--- src/rtl/uart_cmd_pkg.sv ---
// Shared definitions for the command loader: FSM encoding, protocol ASCII
// constants and the nibble-to-hex helper.
package uart_cmd_pkg;

   typedef enum logic [3:0] {
      IDLE, HDR_CMD, HDR_ADR, HDR_CR, HDR_LF, RD_REQ, RD_WAIT,
      DAT, DAT_CR, DAT_LF, END_CMD, END_CR, END_LF, DRAIN
   } state_e;

   localparam logic [7:0] ASCII_CR  = 8'h0D;
   localparam logic [7:0] ASCII_LF  = 8'h0A;
   localparam logic [7:0] ASCII_CMD = 8'h69;
   localparam logic [7:0] ASCII_END = 8'h65;

   // Lowercase hex digit: 0-9 -> '0'..'9', a-f -> 'a'..'f'
   function automatic logic [7:0] nib2asc(input logic [3:0] n);
      return (n < 4'd10) ? (8'h30 + {4'h0, n}) : (8'h57 + {4'h0, n});
   endfunction

endpackage

--- src/rtl/uart_tx_ser.sv ---
// 8N1 serializer: start bit, 8 data bits LSB first, stop bit, CLK_DIV clocks
// per bit. Ready in the final stop-bit cycle so frames can abut.
module uart_tx_ser #(
   parameter int CLK_DIV = 434
) (
   input  logic       clk,
   input  logic       rst,
   input  logic [7:0] byte_data,
   input  logic       byte_valid,
   output logic       byte_ready,
   output logic       tx,
   output logic       tx_idle
);

   localparam int BW = (CLK_DIV > 1) ? $clog2(CLK_DIV) : 1;

   logic [BW-1:0] baud_q, baud_d;
   logic [3:0]    bit_q, bit_d;
   logic [9:0]    sh_q, sh_d;
   logic          act_q, act_d;
   logic          bit_end, last;

   assign bit_end    = (baud_q == BW'(CLK_DIV - 1));
   assign last       = act_q && (bit_q == 4'd9) && bit_end;
   assign byte_ready = !act_q || last;
   assign tx         = sh_q[0];
   assign tx_idle    = !act_q;

   always_comb begin
      baud_d = baud_q;
      bit_d  = bit_q;
      sh_d   = sh_q;
      act_d  = act_q;
      if (byte_valid && byte_ready) begin
         sh_d   = {1'b1, byte_data, 1'b0};
         bit_d  = 4'd0;
         baud_d = '0;
         act_d  = 1'b1;
      end else if (act_q) begin
         if (bit_end) begin
            baud_d = '0;
            if (bit_q == 4'd9) begin
               act_d = 1'b0;
               sh_d  = '1;
            end else begin
               bit_d = bit_q + 4'd1;
               sh_d  = {1'b1, sh_q[9:1]};
            end
         end else begin
            baud_d = baud_q + BW'(1);
         end
      end
   end

   always_ff @(posedge clk) begin
      if (rst) begin
         baud_q <= '0;
         bit_q  <= 4'd0;
         sh_q   <= '1;
         act_q  <= 1'b0;
      end else begin
         baud_q <= baud_d;
         bit_q  <= bit_d;
         sh_q   <= sh_d;
         act_q  <= act_d;
      end
   end

endmodule

--- src/rtl/uart_cmd_loader.sv ---
// Streams a block of ROM words to the monitor as an ASCII instruction-write
// command ("i<addr>\r\n" <words> "e\r\n") over an 8N1 line.
module uart_cmd_loader
   import uart_cmd_pkg::*;
#(
   parameter int         AWIDTH   = 12,
   parameter int         CNT_W    = 13,
   parameter int         CLK_DIV  = 434,
   parameter logic [7:0] CMD_CHAR = uart_cmd_pkg::ASCII_CMD,
   parameter logic [7:0] END_CHAR = uart_cmd_pkg::ASCII_END
) (
   input  logic              clk,
   input  logic              rst,
   input  logic              start,
   input  logic [29:0]       start_adr,
   input  logic [AWIDTH-1:0] rom_base,
   input  logic [CNT_W-1:0]  word_count,
   output logic [AWIDTH-1:0] rom_radr,
   input  logic [31:0]       rom_rdata,
   output logic              busy,
   output logic              done,
   output logic              tx
);

   state_e            state_q, state_d;
   logic [2:0]        nib_q, nib_d;
   logic [CNT_W-1:0]  words_q, words_d;
   logic [AWIDTH-1:0] idx_q, idx_d, base_q, base_d, radr_q, radr_d;
   logic [31:0]       sh_q, sh_d;
   logic              wait_q, wait_d, busy_q, busy_d, done_q, done_d;
   logic [7:0]        byte_data;
   logic              byte_valid, byte_ready, ser_idle;

   assign rom_radr = radr_q;
   assign busy     = busy_q;
   assign done     = done_q;

   uart_tx_ser #(.CLK_DIV(CLK_DIV)) u_ser (
      .clk        (clk),
      .rst        (rst),
      .byte_data  (byte_data),
      .byte_valid (byte_valid),
      .byte_ready (byte_ready),
      .tx         (tx),
      .tx_idle    (ser_idle)
   );

   always_comb begin
      state_d    = state_q;
      nib_d      = nib_q;
      words_d    = words_q;
      idx_d      = idx_q;
      base_d     = base_q;
      sh_d       = sh_q;
      wait_d     = wait_q;
      radr_d     = radr_q;
      busy_d     = busy_q;
      done_d     = 1'b0;
      byte_valid = 1'b0;
      byte_data  = 8'h00;
      case (state_q)
         IDLE: if (start && ser_idle) begin
            sh_d    = {start_adr, 2'b00};
            base_d  = rom_base;
            words_d = word_count;
            idx_d   = '0;
            nib_d   = 3'd0;
            state_d = HDR_CMD;
         end
         // busy rises with the first start bit so it spans exactly the frames
         HDR_CMD: begin
            byte_valid = 1'b1;
            byte_data  = CMD_CHAR;
            if (byte_ready) begin
               busy_d  = 1'b1;
               state_d = HDR_ADR;
            end
         end
         HDR_ADR, DAT: begin
            byte_valid = 1'b1;
            byte_data  = nib2asc(sh_q[31:28]);
            if (byte_ready) begin
               sh_d  = {sh_q[27:0], 4'h0};
               nib_d = nib_q + 3'd1;
               if (nib_q == 3'd7) state_d = (state_q == HDR_ADR) ? HDR_CR : DAT_CR;
            end
         end
         HDR_CR, DAT_CR, END_CR: begin
            byte_valid = 1'b1;
            byte_data  = ASCII_CR;
            if (byte_ready)
               state_d = (state_q == HDR_CR) ? HDR_LF : (state_q == DAT_CR) ? DAT_LF : END_LF;
         end
         HDR_LF: begin
            byte_valid = 1'b1;
            byte_data  = ASCII_LF;
            if (byte_ready) state_d = (words_q == '0) ? END_CMD : RD_REQ;
         end
         RD_REQ: begin
            radr_d  = base_q + idx_q;
            wait_d  = 1'b0;
            state_d = RD_WAIT;
         end
         // one spare cycle lets the synchronous ROM present the new word
         RD_WAIT: begin
            if (wait_q) begin
               sh_d    = rom_rdata;
               nib_d   = 3'd0;
               state_d = DAT;
            end else begin
               wait_d = 1'b1;
            end
         end
         DAT_LF: begin
            byte_valid = 1'b1;
            byte_data  = ASCII_LF;
            if (byte_ready) begin
               words_d = words_q - CNT_W'(1);
               if (words_q == CNT_W'(1)) begin
                  state_d = END_CMD;
               end else begin
                  idx_d   = idx_q + AWIDTH'(1);
                  state_d = RD_REQ;
               end
            end
         end
         END_CMD: begin
            byte_valid = 1'b1;
            byte_data  = END_CHAR;
            if (byte_ready) state_d = END_CR;
         end
         END_LF: begin
            byte_valid = 1'b1;
            byte_data  = ASCII_LF;
            if (byte_ready) state_d = DRAIN;
         end
         // ready here means the last stop bit is in its final cycle
         DRAIN: if (byte_ready) begin
            busy_d  = 1'b0;
            done_d  = 1'b1;
            state_d = IDLE;
         end
         default: state_d = IDLE;
      endcase
   end

   always_ff @(posedge clk) begin
      if (rst) begin
         state_q <= IDLE;
         nib_q   <= 3'd0;
         words_q <= '0;
         idx_q   <= '0;
         base_q  <= '0;
         sh_q    <= '0;
         wait_q  <= 1'b0;
         radr_q  <= '0;
         busy_q  <= 1'b0;
         done_q  <= 1'b0;
      end else begin
         state_q <= state_d;
         nib_q   <= nib_d;
         words_q <= words_d;
         idx_q   <= idx_d;
         base_q  <= base_d;
         sh_q    <= sh_d;
         wait_q  <= wait_d;
         radr_q  <= radr_d;
         busy_q  <= busy_d;
         done_q  <= done_d;
      end
   end

endmodule

--- config.mk ---
export PLATFORM = ihp-sg13g2
export DESIGN_NAME = uart_cmd_loader
export DESIGN_NICKNAME = d
export VERILOG_FILES = /design/src/rtl/uart_cmd_pkg.sv /design/src/rtl/uart_tx_ser.sv /design/src/rtl/uart_cmd_loader.sv
export SDC_FILE = /design/constraint.sdc
export NUM_CORES = 1
export LEC_CHECK = 0
export BUFFER_PORTS_ARGS = -buffer_cell sg13g2_buf_2
export CORE_MARGIN = 20
export CORE_UTILIZATION = 40
export CTS_BUF_LIST = sg13g2_buf_8
export CTS_CLUSTER_SIZE = 5
export DETAILED_ROUTE_END_ITERATION = 7
export SYNTH_ARGS = -nofsm -noshare
export SYNTH_HDL_FRONTEND = slang
export SYNTH_SLANG_ARGS = --single-unit
--- constraint.sdc ---
create_clock -name clk -period 2.45 [get_ports clk]
set_input_delay 0.49 -clock clk [delete_from_list [all_inputs] [get_ports clk]]
set_output_delay 0.49 -clock clk [all_outputs]
set_load 0.01 [all_outputs]
--- ihp-sg13g2_excerpts/config.mk ---
# From ihp-sg13g2/config.mk (excerpt)
# A value set with ?= is a default, which the design's own settings replace.
export DONT_USE_CELLS += \
sg13g2_lgcp_1 \
sg13g2_sighold \
sg13g2_slgcp_1 \
sg13g2_dfrbp_2
export IO_PLACER_V ?= Metal2
export IO_PLACER_H ?= Metal3
export CORE_MARGIN ?= 17.5
export PLACE_DENSITY ?= 0.65
export MIN_ROUTING_LAYER    ?= Metal2
export MAX_ROUTING_LAYER    ?= Metal5
--- ihp-sg13g2_excerpts/tech.lef ---
# From ihp-sg13g2/lef/sg13g2_tech.lef (excerpt)
LAYER Metal2
  TYPE ROUTING ;
  DIRECTION VERTICAL ;
  PITCH 0.48 ;
  WIDTH 0.20 ;
END Metal2
LAYER Metal3
  TYPE ROUTING ;
  DIRECTION HORIZONTAL ;
  PITCH 0.42 ;
  WIDTH 0.20 ;
END Metal3
LAYER Metal4
  TYPE ROUTING ;
  DIRECTION VERTICAL ;
  PITCH 0.48 ;
  WIDTH 0.20 ;
END Metal4
LAYER Metal5
  TYPE ROUTING ;
  DIRECTION HORIZONTAL ;
  PITCH 0.42 ;
  WIDTH 0.20 ;
END Metal5
# From ihp-sg13g2/lef/sg13g2_stdcell.lef (excerpt)
SITE CoreSite
  CLASS CORE ;
  SIZE 0.48 BY 3.78 ;
END CoreSite
--- ihp-sg13g2_excerpts/setRC.tcl ---
# From ihp-sg13g2/setRC.tcl (excerpt)
# kohm/um and pF/um, for estimates until the routed wires are extracted.
set_layer_rc -layer Metal2 -resistance 2.53519E-03 -capacitance 1.69121E-04
set_layer_rc -layer Metal3 -resistance 1.54329E-03 -capacitance 1.82832E-04
set_layer_rc -layer Metal4 -resistance 6.31424E-04 -capacitance 1.66454E-04
set_layer_rc -layer Metal5 -resistance 6.84051E-04 -capacitance 8.57431E-05
set_wire_rc -signal -resistance 2.07259E-03 -capacitance 1.73072E-04
set_wire_rc -clock -resistance 2.48603E-03 -capacitance 1.44812E-04
--- ihp-sg13g2_excerpts/cells.lib ---
/* An excerpt, not the whole library; the values are those that the flow read. It holds, for a
   selection of cell families, the type with the most instances after synthesis of run 1. Some cells
   of the worst setup path after synthesis of run 1 are included. Some of that path's arcs have
   their delay table, with only the index points near the path's slews and loads. Of an arc's
   conditions, only those that set its delay on the path are kept. The other tables are samples, cut
   to their first index points. Other cells, attributes and tables are omitted. */
/* ihp-sg13g2/lib/sg13g2_stdcell_typ_1p20V_25C.lib */
library (sg13g2_stdcell_typ_1p20V_25C) {
  delay_model : table_lookup;
  capacitive_load_unit (1,pf);
  leakage_power_unit : "1pW";
  time_unit : "1ns";
  voltage_unit : "1V";
  input_threshold_pct_fall : 50;
  input_threshold_pct_rise : 50;
  nom_temperature : 25;
  nom_voltage : 1.2;
  output_threshold_pct_fall : 50;
  output_threshold_pct_rise : 50;
  slew_lower_threshold_pct_fall : 20;
  slew_lower_threshold_pct_rise : 20;
  slew_upper_threshold_pct_fall : 80;
  slew_upper_threshold_pct_rise : 80;
  operating_conditions (sg13g2_stdcell_typ_1p20V_25C) {
    process : 1;
    temperature : 25;
    voltage : 1.2;
  }
  lu_table_template (TIMING_DELAY_7x7ds1) {
    variable_1 : input_net_transition;
    variable_2 : total_output_net_capacitance;
  }
  power_lut_template (passive_POWER_7x1ds1) {
    variable_1 : input_transition_time;
  }
  cell (sg13g2_a21oi_1) {
    area : 9.072;
    cell_leakage_power : 114.477;
    pin (Y) {
      direction : "output";
      function : "!((A1*A2)+B1)";
    }
    pin (A1) {
      direction : "input";
      capacitance : 0.00301392;
      rise_capacitance : 0.00298592;
      fall_capacitance : 0.00304192;
    }
    pin (A2) {
      direction : "input";
      capacitance : 0.00304949;
      rise_capacitance : 0.00309582;
      fall_capacitance : 0.00300316;
    }
    pin (B1) {
      direction : "input";
      capacitance : 0.00287829;
      rise_capacitance : 0.0029488;
      fall_capacitance : 0.00280779;
    }
  }
  cell (sg13g2_a22oi_1) {
    area : 10.8486;
    pin (Y) {
      direction : "output";
      function : "!((A1*A2)+(B1*B2))";
      timing () {
        related_pin : "A1";
        timing_sense : negative_unate;
        timing_type : combinational;
        when : "(A2 * B1)";
        cell_rise (TIMING_DELAY_7x7ds1) {
          index_1 ("0.0186, 0.0966");
          index_2 ("0.001, 0.0234, 0.039");
          values ( \
            "0.0540753, 0.18555, 0.275741", \
            "0.082028, 0.218856, 0.30942" \
          );
        }
      }
    }
    pin (A1) {
      direction : "input";
      capacitance : 0.00310361;
      rise_capacitance : 0.00308057;
      fall_capacitance : 0.00312665;
    }
    pin (A2) {
      direction : "input";
      capacitance : 0.00309569;
      rise_capacitance : 0.00314706;
      fall_capacitance : 0.00304433;
    }
    pin (B1) {
      direction : "input";
      capacitance : 0.00303787;
      rise_capacitance : 0.00317505;
      fall_capacitance : 0.0029007;
    }
    pin (B2) {
      direction : "input";
      capacitance : 0.00301539;
      rise_capacitance : 0.00307879;
      fall_capacitance : 0.002952;
    }
  }
  cell (sg13g2_buf_4) {
    area : 14.5152;
    pin (X) {
      direction : "output";
      function : "A";
      timing () {
        related_pin : "A";
        timing_sense : positive_unate;
        timing_type : combinational;
        cell_rise (TIMING_DELAY_7x7ds1) {
          index_1 ("0.0186, 0.0966, 0.174");
          index_2 ("0.001, 0.0936, 0.156");
          values ( \
            "0.0708627, 0.146472, 0.190494", \
            "0.112562, 0.189354, 0.233147", \
            "0.142069, 0.221334, 0.264958" \
          );
        }
      }
    }
    pin (A) {
      direction : "input";
      capacitance : 0.00370215;
      rise_capacitance : 0.0038592;
      fall_capacitance : 0.00354511;
    }
  }
  cell (sg13g2_buf_8) {
    area : 23.5872;
    pin (X) {
      direction : "output";
      function : "A";
      timing () {
        related_pin : "A";
        timing_sense : positive_unate;
        timing_type : combinational;
        cell_rise (TIMING_DELAY_7x7ds1) {
          index_1 ("0.0186, 0.0966, 0.174, 0.3294");
          index_2 ("0.001, 0.1872");
          values ( \
            "0.0558704, 0.128711", \
            "0.0936785, 0.167695", \
            "0.118276, 0.194256", \
            "0.153844, 0.234287" \
          );
        }
      }
    }
    pin (A) {
      direction : "input";
      capacitance : 0.00856578;
      rise_capacitance : 0.00870885;
      fall_capacitance : 0.00842272;
    }
  }
  cell (sg13g2_dfrbpq_1) {
    area : 48.9888;
    cell_leakage_power : 510.516;
    pin (Q) {
      direction : "output";
      function : "IQ";
    }
    pin (CLK) {
      direction : "input";
      capacitance : 0.00276968;
      rise_capacitance : 0.00296935;
      fall_capacitance : 0.00253673;
      internal_power () {
        rise_power (passive_POWER_7x1ds1) {
          index_1 ("0.0186, 0.0966");
          values ( \
            "0.0110468, 0.0106605" \
          );
        }
      }
    }
    pin (D) {
      direction : "input";
      capacitance : 0.00141962;
      rise_capacitance : 0.00140953;
      fall_capacitance : 0.00142972;
    }
    pin (RESET_B) {
      direction : "input";
      capacitance : 0.00508666;
      rise_capacitance : 0.00509659;
      fall_capacitance : 0.00507838;
    }
    ff (IQ,IQN) {
      clear : "RESET_B'";
      clocked_on : "CLK";
      next_state : "D";
    }
  }
  cell (sg13g2_nand2_1) {
    area : 7.2576;
    cell_leakage_power : 81.2456;
    pin (Y) {
      direction : "output";
      function : "!(A*B)";
    }
    pin (A) {
      direction : "input";
      capacitance : 0.00288593;
      rise_capacitance : 0.00292764;
      fall_capacitance : 0.00284422;
    }
    pin (B) {
      direction : "input";
      capacitance : 0.00297812;
      rise_capacitance : 0.00309603;
      fall_capacitance : 0.0028602;
    }
  }
  cell (sg13g2_nand3_1) {
    area : 9.072;
    pin (Y) {
      direction : "output";
      function : "!(A*B*C)";
      timing () {
        related_pin : "A";
        timing_sense : negative_unate;
        timing_type : combinational;
        cell_fall (TIMING_DELAY_7x7ds1) {
          index_1 ("0.0186, 0.0966, 0.174");
          index_2 ("0.001, 0.0234");
          values ( \
            "0.0439296, 0.180243", \
            "0.0694206, 0.217081", \
            "0.0856332, 0.252329" \
          );
        }
      }
    }
    pin (A) {
      direction : "input";
      capacitance : 0.00287977;
      rise_capacitance : 0.00291574;
      fall_capacitance : 0.0028438;
    }
    pin (B) {
      direction : "input";
      capacitance : 0.00300949;
      rise_capacitance : 0.00311491;
      fall_capacitance : 0.00290407;
    }
    pin (C) {
      direction : "input";
      capacitance : 0.00297917;
      rise_capacitance : 0.00310025;
      fall_capacitance : 0.00285809;
    }
  }
  cell (sg13g2_nor2_1) {
    area : 7.2576;
    cell_leakage_power : 82.9235;
    pin (Y) {
      direction : "output";
      function : "!(A+B)";
    }
    pin (A) {
      direction : "input";
      capacitance : 0.00304068;
      rise_capacitance : 0.00301218;
      fall_capacitance : 0.00306918;
    }
    pin (B) {
      direction : "input";
      capacitance : 0.00291906;
      rise_capacitance : 0.00299277;
      fall_capacitance : 0.00284534;
    }
  }
  cell (sg13g2_nor3_1) {
    area : 9.072;
    pin (Y) {
      direction : "output";
      function : "!(A+B+C)";
      timing () {
        related_pin : "C";
        timing_sense : negative_unate;
        timing_type : combinational;
        cell_fall (TIMING_DELAY_7x7ds1) {
          index_1 ("0.0186, 0.0966");
          index_2 ("0.001, 0.0234, 0.039");
          values ( \
            "0.0238641, 0.073307, 0.106512", \
            "0.0474234, 0.119443, 0.155677" \
          );
        }
      }
    }
    pin (A) {
      direction : "input";
      capacitance : 0.00301098;
      rise_capacitance : 0.00297013;
      fall_capacitance : 0.00305182;
    }
    pin (B) {
      direction : "input";
      capacitance : 0.00302226;
      rise_capacitance : 0.00301265;
      fall_capacitance : 0.00303188;
    }
    pin (C) {
      direction : "input";
      capacitance : 0.00289876;
      rise_capacitance : 0.00297618;
      fall_capacitance : 0.00282134;
    }
  }
  cell (sg13g2_nor4_2) {
    area : 21.7728;
    pin (Y) {
      direction : "output";
      function : "!(A+B+C+D)";
      timing () {
        related_pin : "C";
        timing_sense : negative_unate;
        timing_type : combinational;
        cell_rise (TIMING_DELAY_7x7ds1) {
          index_1 ("0.0186, 0.0966");
          index_2 ("0.001, 0.0468");
          values ( \
            "0.0914896, 0.366506", \
            "0.115165, 0.392629" \
          );
        }
      }
    }
    pin (A) {
      direction : "input";
      capacitance : 0.00575888;
      rise_capacitance : 0.00569235;
      fall_capacitance : 0.0058254;
    }
    pin (B) {
      direction : "input";
      capacitance : 0.00571716;
      rise_capacitance : 0.00569981;
      fall_capacitance : 0.0057345;
    }
    pin (C) {
      direction : "input";
      capacitance : 0.00567206;
      rise_capacitance : 0.00570015;
      fall_capacitance : 0.00564397;
    }
    pin (D) {
      direction : "input";
      capacitance : 0.00553397;
      rise_capacitance : 0.00571868;
      fall_capacitance : 0.00534926;
    }
  }
  cell (sg13g2_o21ai_1) {
    area : 9.072;
    cell_leakage_power : 126.64;
    pin (Y) {
      direction : "output";
      function : "!((A1+A2)*B1)";
      timing () {
        related_pin : "B1";
        timing_sense : negative_unate;
        timing_type : combinational;
        when : "(!A1 * A2)";
        cell_rise (TIMING_DELAY_7x7ds1) {
          index_1 ("0.0186, 0.0966, 0.174");
          index_2 ("0.001, 0.0234, 0.039");
          values ( \
            "0.0262113, 0.103863, 0.156151", \
            "0.049992, 0.147256, 0.200681", \
            "0.0625123, 0.18345, 0.241251" \
          );
        }
      }
    }
    pin (A1) {
      direction : "input";
      capacitance : 0.00337155;
      rise_capacitance : 0.00346418;
      fall_capacitance : 0.00327892;
    }
    pin (A2) {
      direction : "input";
      capacitance : 0.0033406;
      rise_capacitance : 0.00352754;
      fall_capacitance : 0.00315366;
    }
    pin (B1) {
      direction : "input";
      capacitance : 0.00320963;
      rise_capacitance : 0.00329962;
      fall_capacitance : 0.00311964;
    }
  }
}
; ---- After elaboration in Yosys (flattened, before gate mapping)
; Cells that the tools add are included.
[classes]
add_sub_neg = 8
n_lt_le_gt_ge = 1
eq_ne = 29
mux = 49
n_bitwise = 2
reduce_logical = 29
[ops]
columns = operator, n
row1 = $mux W32, 3
row2 = $pmux W32 S3, 1
row3 = $mux W4, 15
row4 = $mux W9, 5
row5 = $pmux W4 S11, 1
row6 = $pmux W8 S5, 1
row7 = $mux W12, 3
row8 = $eq A4 B4 Y1 const B, 7
row9 = $mux W13, 2
row10 = $pmux W13 S2, 1
row11 = $pmux W12 S2, 1
row12 = $eq A4 B3 Y1 const B, 4
row13 = $ne A2 B1 Y1 const B, 8
row14 = $eq A13 B1 Y1 const B, 1
row15 = $logic_not A13 Y1, 1
row16 = $sub A13 B1 Y13 const B, 1
row17 = $add A12 B1 Y12 const B, 1
row18 = $add A12 B12 Y12, 1
row19 = $mux W3, 4
row20 = $reduce_and A11 Y1, 1
row21 = $reduce_bool A2 Y1, 5
row22 = $reduce_or A10 Y1, 1
row23 = $add A9 B1 Y9 const B, 1
row24 = $eq A9 B9 Y1 const B, 1
row25 = 24 further kinds, 48
[totals]
reg_bits = 115
input_bits = 90
word_cells = 133

; ---- Depth between registers and ports, before layout
; Gate-level depths: netlist of run 1.
[logic_depth]
word_depth = 7
mapped_depth = 11
ltp_nobuf = 7

; ---- Modules after synthesis
; A second synthesis of run 1 with hierarchy kept.
[unflattened]
cells_unflattened = 875
hier_area_um2 = 12708.0
[by_module_without_submodules]
columns = module, n_inst, cells_each, area_each_um2
row1 = uart_cmd_loader, 1, 737, 10456.4
row2 = uart_tx_ser, 1, 138, 2251.6

; ---- Least setup slack after synthesis of run 1
; Ideal clock, no wire load.
[synth_path]
path_type = input to register
start = input port start
end = register sh_q[23]
setup_time_ns = 0.124
arrival_time_ns = 1.229
setup_slack_ns = 1.097
stages = 9
n_path_buf = 2
cell_sequence = nand2b_1 > a22oi_1 > nor3_1 > nor4_2 > buf_8 > buf_4 > nand3_1 > o21ai_1 > nor2_1
[synth_via]
elab_chain_len = 3
[synth_rtl]
columns = element, line
row1 = "start, declared", uart_cmd_loader.sv:14  ; input logic start,
row2 = $logic_and A1 B1 Y1, uart_cmd_loader.sv:62  ; IDLE: if (start && ser_idle) begin
row3 = $ne A2 B2 Y1 (no line), -
row4 = $reduce_and A4 Y1 (no line), -
row5 = "end signal, assigned", uart_cmd_loader.sv:154  ; sh_q <= '0;
row6 = "end signal, assigned", uart_cmd_loader.sv:165  ; sh_q <= sh_d;
row7 = "end, declared", uart_cmd_loader.sv:29  ; logic [31:0] sh_q, sh_d;
; Every way passes these cells.
; A chain may end at the register's enable or synchronous reset.

; ---- Final worst setup path of run 1
[layout_path]
start = register state_q[0]
end = register sh_q[16]
[layout_via]
elab_chain_len = 4
word_cells_on_any_way = 11
cone_classes = 6 x eq/ne / 1 x mux / 4 x reduce/logical
[layout_rtl]
columns = element, line
row1 = "start, declared", uart_cmd_loader.sv:25  ; state_e state_q, state_d;
row2 = "start signal, assigned", uart_cmd_loader.sv:160  ; state_q <= state_d;
row3 = $eq A4 B2 Y1 / $eq A4 B3 Y1 (equally long branches), uart_cmd_loader.sv:61  ; case (state_q)
row4 = $reduce_or A2 Y1, uart_cmd_loader.sv:61
row5 = $ne A2 B1 Y1 (no line) / $reduce_bool A3 Y1 (equally long branches), -
row6 = $reduce_and A4 Y1 (no line), -
; Several ways; a longest one is shown, not always the timed one.

; ---- Cells and area after synthesis of run 1, for the excerpt's cell types
[synth_cell_usage]
columns = cell_type, n, total_area_um2
row1 = dfrbpq_1, 114, 5584.7
row2 = nor2_1, 108, 783.8
row3 = nand2_1, 104, 754.8
row4 = o21ai_1, 84, 762.0
row5 = a21oi_1, 60, 544.3
row6 = nand3_1, 55, 499.0
row7 = a22oi_1, 49, 531.6
row8 = nor3_1, 22, 199.6
row9 = buf_8, 11, 259.5
row10 = buf_4, 11, 159.7
row11 = nor4_2, 5, 108.9
row12 = other types (29), 244, 2625.4
row13 = total, 867, 12813.3

; ---- Slew, load and delay along the worst setup path after synthesis of run 1
; Ideal clock, no wire load.
[synth_path_start]
path_type = input to register
port_arrival_ns = 0.4900
[synth_arcs]
columns = cell_type, pins, edge_in_out, input_slew_ns, fanout, output_load_pF, arc_delay_ns
row1 = nand2b_1, B->Y, rise->fall, 0.0000, 2, 0.0085, 0.0629
row2 = a22oi_1, A1->Y, fall->rise, 0.0631, 1, 0.0030, 0.0819
row3 = nor3_1, C->Y, rise->fall, 0.0682, 2, 0.0115, 0.0687
row4 = nor4_2, C->Y, fall->rise, 0.0528, 1, 0.0087, 0.1483
row5 = buf_8, A->X, rise->rise, 0.1372, 10, 0.0413, 0.1228
row6 = buf_4, A->X, rise->rise, 0.0389, 10, 0.0292, 0.1048
row7 = nand3_1, A->Y, rise->fall, 0.0465, 1, 0.0031, 0.0663
row8 = o21ai_1, B1->Y, fall->rise, 0.0570, 1, 0.0030, 0.0457
row9 = nor2_1, B->Y, rise->fall, 0.0722, 1, 0.0014, 0.0379
[synth_path_end]
arrival_time_ns = 1.2294
required_time_ns = 2.3262
setup_slack_ns = 1.0968

==> results of run 1 <==
-- worst max-delay path, delay by kind of cell (launching register included) --
family                 cells  cell delay, ps
AO/OA/AOI/OAI              2             160
buffers and inverters      6             950
flip-flops                 1             220
AND/OR/NAND/NOR            3             400
-- sequential cells by signal, summed over array words and instances, names as in the netlist --
name,flops
done,1
wait_q,1
busy,1
base_q,12
rom_radr,12
idx_q,12
u_ser.sh_q,9
u_ser.act_q,1
sh_q,32
nib_q,3
u_ser.baud_q,9
state_q,4
u_ser.bit_q,4
words_q,13
-- cells by family after synthesis --
| logic type | Yosys count |
|---|---|
| muxes | 11 |
| AOI/OAI and AO/OA | 210 |
| other | 1 |
| DFF | 114 |
| xor gates and xnor gates | 39 |
| buffers and inverters | 101 |
| and+or+nand+nor | 391 |
-- cell type report --
type,count,area (µm²)
multi-input cells,651,6232
clock buffers,49,1156
clock inverters,14,76.20
repair buffers,176,1468
flip-flops and latches,114,5585
fillers,1900,15570
inverters,23,128.8
tie cells,114,827.4
-- power breakdown --
part | switching (µW) | internal (µW)
combinational | 992 | 618
sequential | 191 | 3030
clock | 681 | 1480
-- worst min path at each step --
stage | start | endpoint | slack [ps] | cells after the start
floorplan | sh_q[0]$_SDFFE_PP0P_ | sh_q[0]$_SDFFE_PP0P_ | 270 | 2
global placement | rom_radr[7]$_SDFFE_PP0P_ | rom_radr[7]$_SDFFE_PP0P_ | 280 | 2
detailed placement | rom_radr[7]$_SDFFE_PP0P_ | rom_radr[7]$_SDFFE_PP0P_ | 290 | 2
CTS | rom_radr[9]$_SDFFE_PP0P_ | rom_radr[9]$_SDFFE_PP0P_ | 290 | 2
global route | rom_radr[7]$_SDFFE_PP0P_ | rom_radr[7]$_SDFFE_PP0P_ | 310 | 2
finish | rom_radr[9]$_SDFFE_PP0P_ | rom_radr[9]$_SDFFE_PP0P_ | 290 | 2
-- routing by layer --
layer   global-route usage [%]  vias up  part of all wire (%)
Metal1                       -     3501                     -
Metal5                       0        -                     0
Metal3                   11.83      109                    46
Metal2                   16.80     2800                    52
Metal4                 0.05510        0                   2.0
-- synthesized netlist by cell type (all sizes together) (7+ instances only) --
library cell	count
xor2	16
mux2	11
nor4	9
nand2b	15
a22oi	49
nand3	55
a21o	8
nand2	109
xnor2	23
nand3b	8
and3	7
nand4	15
buf	78
inv	23
dfrbpq	114
nor2b	11
nor3	24
or2	7
a221oi	8
a21oi	61
nor2	111
and2	13
o21ai	84
-- layout by cell type, fill, tap and decap left out, types with 10 or more instances in the layout --
| master | instances |
|---|---|
| tiehi | 114 |
| nor2_1 | 108 |
| and2_1 | 13 |
| o21ai_1 | 84 |
| a21oi_1 | 60 |
| buf_2 | 105 |
| nand2b_1 | 13 |
| a22oi_1 | 49 |
| buf_1 | 71 |
| nand4_1 | 15 |
| xor2_1 | 16 |
| inv_1 | 35 |
| nor2b_1 | 10 |
| mux2_1 | 11 |
| buf_8 | 49 |
| xnor2_1 | 23 |
| nand2_1 | 104 |
| nand3_1 | 55 |
| dfrbpq_1 | 114 |
| nor3_1 | 22 |
-- metrics by stage --
| stage | setup WS (ps) | hold WS (ps) | std cells | cell area [µm²] | power (µW) |
|---|---|---|---|---|---|
| detailed placement | 558.9 | 287.4 | 1078 | 14240 | 4843 |
| CTS | 625.7 | 294.8 | 1141 | 15470 | 7026 |
| floorplan | 1097 | 273.4 | 980 | 13640 | 4593 |
| global placement | 594.9 | 283.6 | 1078 | 14240 | 4820 |
| finish | 614.7 | 288.0 | 1141 | 15470 | 6985 |
| global route | 423.3 | 309.3 | 1141 | 15470 | 7366 |
==> reports/qor.yml, run 1 <==
outcome: "complete, but fails checks"
violations: "max-fanout violations"
area_growth_pct: 20.74
cts-resized-gates: 0
numPortBuffers: 104
utilization_pct: 49.84
skew_ps: 6.405
grt_setup_unrepaired: "false"
htreeDepth: 5
start_util_pct: 41.28
relSlewSlack_pct: 81.42
crit_type: "register to register"
core_area_mm2: 0.03105
gp_congestion: 0.5692
diodes: 0
hpwlAfterDp_mm: 19.51
reg2regPathDepth: 11
grt.total_usage_pct: 7.039
clockBufferDepth: 3
metal4_length_um: 509
fin_crit_ps: 1835
final.period_utilization_pct: 74.91
ys_ff_latch: 114
leakage_uw: 1.035
r2r_end: "sh_q[16]$_SDFFE_PP0P_"
grt_max_degree: 17
postCtsSetupBuffers: 0
grt_pass1_wl_mm: 39.94
yosysSeqAreaShare_pct: 43.59
setup_tns_ps: 0
fp.dieH_um: 219.0
setup_violations: 0
ios: 105
synth-compound-area-share_pct: 16.16
max_stage_delay_ps: 250
ir_drop_mv: 4.609
num-nets-final: 1219
globalRoute.totalOverflow: 0
synth_xor_area_share_pct: 4.418
endpoint: "sh_q[16]$_SDFFE_PP0P_"
drt-pass1-iter-count: 4
routed_wl_mm: 25.14
rows: 46
grt_pass1_vias: 6603
wl_metal2_mm: 12.97
cp_slowest_cell: "nor4_2"
synth.area.top_cells: "dfrbpq_1, nor2_1, o21ai_1"
yosys.area_share.simple_pct: 26.49
numCtsBuffers: 49
path_cells: "buf_1 -> buf_1 -> inv_2 -> a221oi_1 -> nor4_2 -> buf_1 -> buf_1 -> buf_1 -> nand3_1 -> o21ai_1 -> nor2_1"
clkSinkCount: 114
wl_per_cell_um: 22.03
startpoint: "state_q[0]$_SDFFE_PP0P_"
syn_area_mm2: 0.01282
max_freq_mhz: 544.9
drv_fanout: 1
drt-initial-drc-count: 314
powerDensity_mw_per_mm2: 451.4
regToRegStartpoint: "state_q[0]$_SDFFE_PP0P_"
vias: 6410
cp-start-kind: "register"
route.metal3.wl_mm: 11.66
cts-root-buf: "buf_8"
ys_warn_count: 1
crit_path_frequent_cell: "buf_1"
hold_viol: 0
synth.area.mux_share_pct: 1.558
end_kind: "register"
tightest_slew_ps: 466.0
n_tap_cell: 0
viasPerCell: 5.618
cts_hold_buffers: 0
required_ps: 2630
synth_top_area_cell: "dfrbpq_1"
synth_comb_area_leader: "simple AND/OR/NAND/NOR gates"
antenna_found_initial: 0
critPathArrivalTime_ps: 2010
clk_latency_ps: 300
clk_pin_slew_ps: 20
die_w_um: 219.0
cp_max_fo: 8
drc: 0
antenna_left: 0
min_path_type: "register to register"
netlist_instances: 867
cap_viol_max_count: 0
synth.distinct_cells: 40
synth_top_cell_area_share_pct: 43.59
synthFlopType: "dfrbpq_1"
slew_violations: 0
syn_avg_cell_area_um2: 14.78
rrSetupSlack_ps: 610
die_area_mm2: 0.04796
cts_tree: "done"
layout-drive-gt1-share_pct: 15.51
No activity file was read; power rests on OpenSTA's default activity.
==> run 2, diff against run 1 <==
Clock period 2.45 ns to 1.7 ns, I/O delays scaled along.
==> run 2 against run 1 <==
- highest routed layer unchanged
- the flow still finishes with violations (max-fanout violations)
- wire length increased by 0.61%
- clock skew down 0.94 ps
- worst setup slack worse by 520 ps
==> reports/qor.yml, run 2 (synthesized netlist as in run 1, its figures left out) <==
relSlewSlack_pct: 85.45  # was 81.42%
setup_tns_ps: 0  # unchanged
slew_violations: 0  # unchanged
cp-start-kind: "register"  # unchanged
crit_type: "register to register"  # unchanged
fin_area_mm2: 0.01568  # was 0.01547 mm²
outcome: "complete, but fails checks"  # unchanged
routed_wl_mm: 25.29  # was 25.14 mm
n_fill_cell: 1879  # was 1900
violations: "max-fanout violations"  # unchanged
grt.total_usage_pct: 7.087  # was 7.039%
viasPerCell: 5.565  # was 5.618
setup_violations: 0  # unchanged
cts-root-buf: "buf_8"  # unchanged
worst_slack_ps: 99.63  # was 614.7 ps
die_area_mm2: 0.04796  # unchanged
wl_metal2_mm: 13.21  # was 12.97 mm
place_ws_ps: 85.56  # was 558.9 ps
route.metal3.wl_mm: 11.73  # was 11.66 mm
clk_latency_ps: 300  # about the same
start_util_pct: 41.28  # unchanged
hpwlAfterDp_mm: 19.61  # was 19.51 mm
mostFrequentLayoutCells: "buf_2, dfrbpq_1, tiehi"  # was dfrbpq_1, tiehi, nor2_1
end_kind: "register"  # unchanged
gp_congestion: 0.5623  # was 0.5692
globalRoute.totalOverflow: 0  # unchanged
clk_pin_slew_ps: 20  # about the same
grt_max_degree: 17  # unchanged
skew_ps: 5.463  # was 6.405 ps
drt-pass1-iter-count: 4  # unchanged
wl_per_cell_um: 21.79  # was 22.03 µm
final.period_utilization_pct: 94.14  # was 74.91%
cts_tree: "done"  # unchanged
largest_reg_flops: 32  # unchanged
clockBufferDepth: 3  # unchanged
min_path_type: "input pin to register"  # was register to register
leakage_uw: 1.028  # was 1.035 µW
drc: 0  # unchanged
cap_viol_max_count: 0  # unchanged
antenna_found_initial: 0  # unchanged
top_register: "sh_q"  # unchanged
htreeDepth: 5  # unchanged
final_common_cell: "buf_2"
core_area_mm2: 0.03105  # unchanged
area_growth_pct: 22.37  # was 20.74%
fin_crit_ps: 1600  # was 1835 ps
tightest_slew_ps: 364.9  # was 466.0 ps
utilization_pct: 50.51  # was 49.84%
grt_setup_unrepaired: "false"  # unchanged
ios: 105  # unchanged
place_area_mm2: 0.01440  # was 0.01424 mm²
clkSinkCount: 114  # unchanged
vias: 6461  # was 6410
ir_drop_mv: 8.436  # was 4.609 mV
antenna_left: 0  # unchanged
largestRegisters: "sh_q x32, words_q x13"  # unchanged
die_w_um: 219.0  # unchanged
fp.dieH_um: 219.0  # unchanged
grt_pass1_vias: 6731  # was 6603
required_ps: 1880  # was 2630 ps
numPortBuffers: 104  # unchanged
grt_pass1_wl_mm: 40.28  # was 39.94 mm
max_freq_mhz: 624.9  # was 544.9 MHz
drv_fanout: 1  # unchanged
cp_max_fo: 4  # was 8
diodes: 0  # unchanged
hold_viol: 0  # unchanged
numCtsBuffers: 49  # unchanged
critPathArrivalTime_ps: 1780  # was 2010 ps
num-nets-final: 1239  # was 1219
layout-drive-gt1-share_pct: 16.80  # was 15.51%
drt-initial-drc-count: 247  # was 314
powerDensity_mw_per_mm2: 649.2  # was 451.4 mW/mm²
n_tap_cell: 0  # unchanged
metal4_length_um: 349  # was 509 µm
rows: 46  # unchanged
[run 2: changes by cell type in the layout (fill, tap and decap cells not counted), sizes merged]
cell  change
buf      +20
[run 2: cell type report]
class | instances | area (µm²) | area share, %
tie | 114 | 827.4 | 5.276
clock buffer | 49 | 1156 | 7.370
sequential | 114 | 5585 | 35.61
timing repair buffer | 196 | 1677 | 10.69
multi-input combinational | 651 | 6232 | 39.74
inverter | 23 | 128.8 | 0.8215
clock inverter | 14 | 76.20 | 0.4859
[run 2: layer usage]
layer | track usage (%) | vias to the layer above | share of wire (%)
Metal1 | - | 3540 | -
Metal2 | 16.70 | 2833 | 52
Metal3 | 12.11 | 88 | 46
Metal4 | 0.01837 | 0 | 1.4
Metal5 | 0 | - | 0
[run 2: path summary, 6_finish.rpt]
kind / to / depth (start not counted) / startpoint / slack (ps)
hold reg to reg: rom_radr[4]$_SDFFE_PP0P_ / 2 / rom_radr[4]$_SDFFE_PP0P_ / 290
setup / recovery: words_q[10]$_SDFFE_PP0P_ / 8 / u_ser.baud_q[0]$_SDFFE_PP0P_ / 100
hold / removal: base_q[3]$_SDFFE_PP0P_ / 3 / rom_base[3] / 210
setup reg to reg: words_q[10]$_SDFFE_PP0P_ / 8 / u_ser.baud_q[0]$_SDFFE_PP0P_ / 100
[run 2: timing repair]
item                       4_1_cts  5_1_grt
setup endpoints to repair        0       21
gates resized for setup          0        4
setup buffers                    0        5
hold buffers                     0        0
[run 2: worst max-delay path, cell delays in order, from the launching register on]
cell and delay, ps:
dfrbpq_1 210, nand3b_1 150, or4_2 260, o21ai_1 230, buf_1 190, a21oi_1 150
a21o_1 150, a22oi_1 90, nor2_1 40
[run 2: stage by stage]
step	std cells	total power, µW	hold WS (ps)
after floorplan	980	6620	273.4
after global placement	1093	7018	283.6
after detailed placement	1093	7049	287.5
after CTS	1156	10190	187.1
after global routing	1161	10720	186.2
final	1161	10180	211.0
[run 2: report_power, final]
group	internal, µW	total (µW)	switching (µW)
clock	2130	3110	980
sequential	4360	4640	282
combinational	971	2430	1460
==> run 3, diff against run 2 <==
Clock period 1.7 ns to 1.9 ns, I/O delays scaled along.
==> run 3 against run 2 <==
- the flow still finishes with violations (max-fanout violations)
- hold slack gained 48 ps
- flip-flop and latch count unchanged
- maximum frequency decreased by 5.7%
- utilization decreased by 0.34 points
- total power fell by 11%
==> reports/qor.yml, run 3 (synthesized netlist as in run 1, its figures left out) <==
vias: 6468  # was 6461
core_area_mm2: 0.03105  # unchanged
fin_crit_ps: 1698  # was 1600 ps
n_fill_cell: 1891  # was 1879
drt-initial-drc-count: 262  # was 247
start_util_pct: 41.28  # unchanged
diodes: 0  # unchanged
area_growth_pct: 21.55  # was 22.37%
top_register: "sh_q"  # unchanged
leakage_uw: 1.031  # was 1.028 µW
end_kind: "register"  # unchanged
cap_viol_max_count: 0  # unchanged
grt.total_usage_pct: 7.224  # was 7.087%
clk_latency_ps: 300  # about the same
num-nets-final: 1228  # was 1239
n_tap_cell: 0  # unchanged
ir_drop_mv: 6.189  # was 8.436 mV
clkSinkCount: 114  # unchanged
antenna_left: 0  # unchanged
pwr-share-clk_pct: 30.5  # about the same
grt_setup_unrepaired: "false"  # unchanged
die_area_mm2: 0.04796  # unchanged
setup_tns_ps: 0  # unchanged
routed_wl_mm: 25.54  # was 25.29 mm
power.switching_uw: 2429  # was 2721 µW
worstHoldStart: "rom_base[3]"  # unchanged
cp_top_family: "compound AO/OA/AOI/OAI gates"  # unchanged
max_stage_delay_ps: 320  # was 260 ps
gp_congestion: 0.5734  # was 0.5623
powerDensity_mw_per_mm2: 583.3  # was 649.2 mW/mm²
antenna_found_initial: 0  # unchanged
route.metal3.wl_mm: 11.86  # was 11.73 mm
cts_hold_buffers: 0  # unchanged
violations: "max-fanout violations"  # unchanged
fp.dieH_um: 219.0  # unchanged
tightest_slew_ps: 425.3  # was 364.9 ps
startpoint: "u_ser.baud_q[0]$_SDFFE_PP0P_"  # unchanged
cp_slowest_cell: "o21ai_1"  # was or4_2
numCtsBuffers: 49  # unchanged
p_comb_share_pct: 23.9  # about the same
skew_ps: 9.671  # was 5.463 ps
setup_violations: 0  # unchanged
cts-root-buf: "buf_8"  # unchanged
largest_reg_flops: 32  # unchanged
worst_slack_ps: 202.1  # was 99.63 ps
regToRegStartpoint: "u_ser.baud_q[0]$_SDFFE_PP0P_"  # unchanged
wl_per_cell_um: 22.21  # was 21.79 µm
globalRoute.totalOverflow: 0  # unchanged
mostFrequentLayoutCells: "dfrbpq_1, tiehi, buf_2"  # was buf_2, dfrbpq_1, tiehi
max_freq_mhz: 589.0  # was 624.9 MHz
clk_pin_slew_ps: 20  # about the same
drc: 0  # unchanged
die_w_um: 219.0  # unchanged
largestRegisters: "sh_q x32, words_q x13"  # unchanged
relSlewSlack_pct: 83.04  # was 85.45%
outcome: "complete, but fails checks"  # unchanged
cp_max_fo: 6  # was 4
required_ps: 2080  # was 1880 ps
hold_ws_ps: 259.5  # was 211.0 ps
grt_max_degree: 17  # unchanged
wl_metal2_mm: 13.15  # was 13.21 mm
final.period_utilization_pct: 89.36  # was 94.14%
critPathArrivalTime_ps: 1880  # was 1780 ps
numPortBuffers: 104  # unchanged
p_seq_share_pct: 45.7  # was 45.6%
min_path_type: "input pin to register"  # unchanged
p_int_uw: 6655  # was 7459 µW
drt-pass1-iter-count: 4  # unchanged
cts-resized-gates: 0  # unchanged
grt_pass1_wl_mm: 41.28  # was 40.28 mm
hold_viol: 0  # unchanged
cts_tree: "done"  # unchanged
postCtsSetupBuffers: 0  # unchanged
htreeDepth: 5  # unchanged
slew_violations: 0  # unchanged
crit_type: "register to register"  # unchanged
rows: 46  # unchanged
metal4_length_um: 486  # was 349 µm
utilization_pct: 50.17  # was 50.51%
hpwlAfterDp_mm: 19.76  # was 19.61 mm
path_cells: "nand3b_1 -> or4_2 -> o21ai_1 -> buf_1 -> a21oi_1 -> a21o_1 -> a22oi_1 -> nor2_1"  # unchanged
topRoutingLayerUsed: "Metal5"  # was Metal4
clockBufferDepth: 3  # unchanged
ios: 105  # unchanged
switching_share_pct: 26.74  # was 26.73%
finalPower_uw: 9086  # was 10180 µW
drv_fanout: 1  # unchanged
place_ws_ps: 235.4  # was 85.56 ps
grt_pass1_vias: 6761  # was 6731
layout-drive-gt1-share_pct: 16.00  # was 16.80%
viasPerCell: 5.624  # was 5.565
path_buf_inv: 1  # unchanged
cp-start-kind: "register"  # unchanged
==> run 3: metrics by stage <==
| stage | cell area (µm²) | cells |
|---|---|---|
| 2_1_floorplan | 13640 | 980 |
| 3_3_place_gp | 14340 | 1087 |
| 3_5_place_dp | 14340 | 1087 |
| 4_1_cts | 15580 | 1150 |
| 5_1_grt | 15580 | 1150 |
| 6_report | 15580 | 1150 |
==> run 3: final cells by class <==
type | count | area, µm² | share of cell area [%]
multi-input combinational | 651 | 6232 | 40.01
sequential | 114 | 5585 | 35.85
timing repair buffer | 185 | 1571 | 10.09
clock buffer | 49 | 1156 | 7.420
tie | 114 | 827.4 | 5.312
inverter | 23 | 128.8 | 0.8270
clock inverter | 14 | 76.20 | 0.4892
==> run 3: path summary, 6_finish.rpt <==
path              depth (start not counted)  slack, ps                        to
setup reg to reg                          8        200   words_q[1]$_SDFFE_PP0P_
hold reg to reg                           2        290  rom_radr[3]$_SDFFE_PP0P_
hold / removal                            3        260    base_q[3]$_SDFFE_PP0P_
setup / recovery                          8        200   words_q[1]$_SDFFE_PP0P_
==> run 3: worst reg2reg max path, delay by kind of cell, from the launching register on <==
family                 cells  stage delay (ps)
AO/OA/AOI/OAI              4              710
AND/OR/NAND/NOR            3              440
buffers and inverters      1              210
flip-flops                 1              210
==> run 3: power groups by stage <==
| stage | Sequential [µW] | Combinational (µW) | Clock, µW |
|---|---|---|---|
| CTS | 4150 | 2160 | 2820 |
| detailed placement | 4180 | 2150 | 0 |
| finish | 4150 | 2170 | 2770 |
| global route | 4190 | 2450 | 2950 |
| global placement | 4170 | 2130 | 0 |
| floorplan | 4070 | 1860 | 0 |
==> run 3: metal layers <==
metal | up-vias | GRT usage, %
Metal5 | - | 0
Metal1 | 3519 | -
Metal2 | 2845 | 17.23
Metal4 | 4 | 0.03673
Metal3 | 100 | 12.16
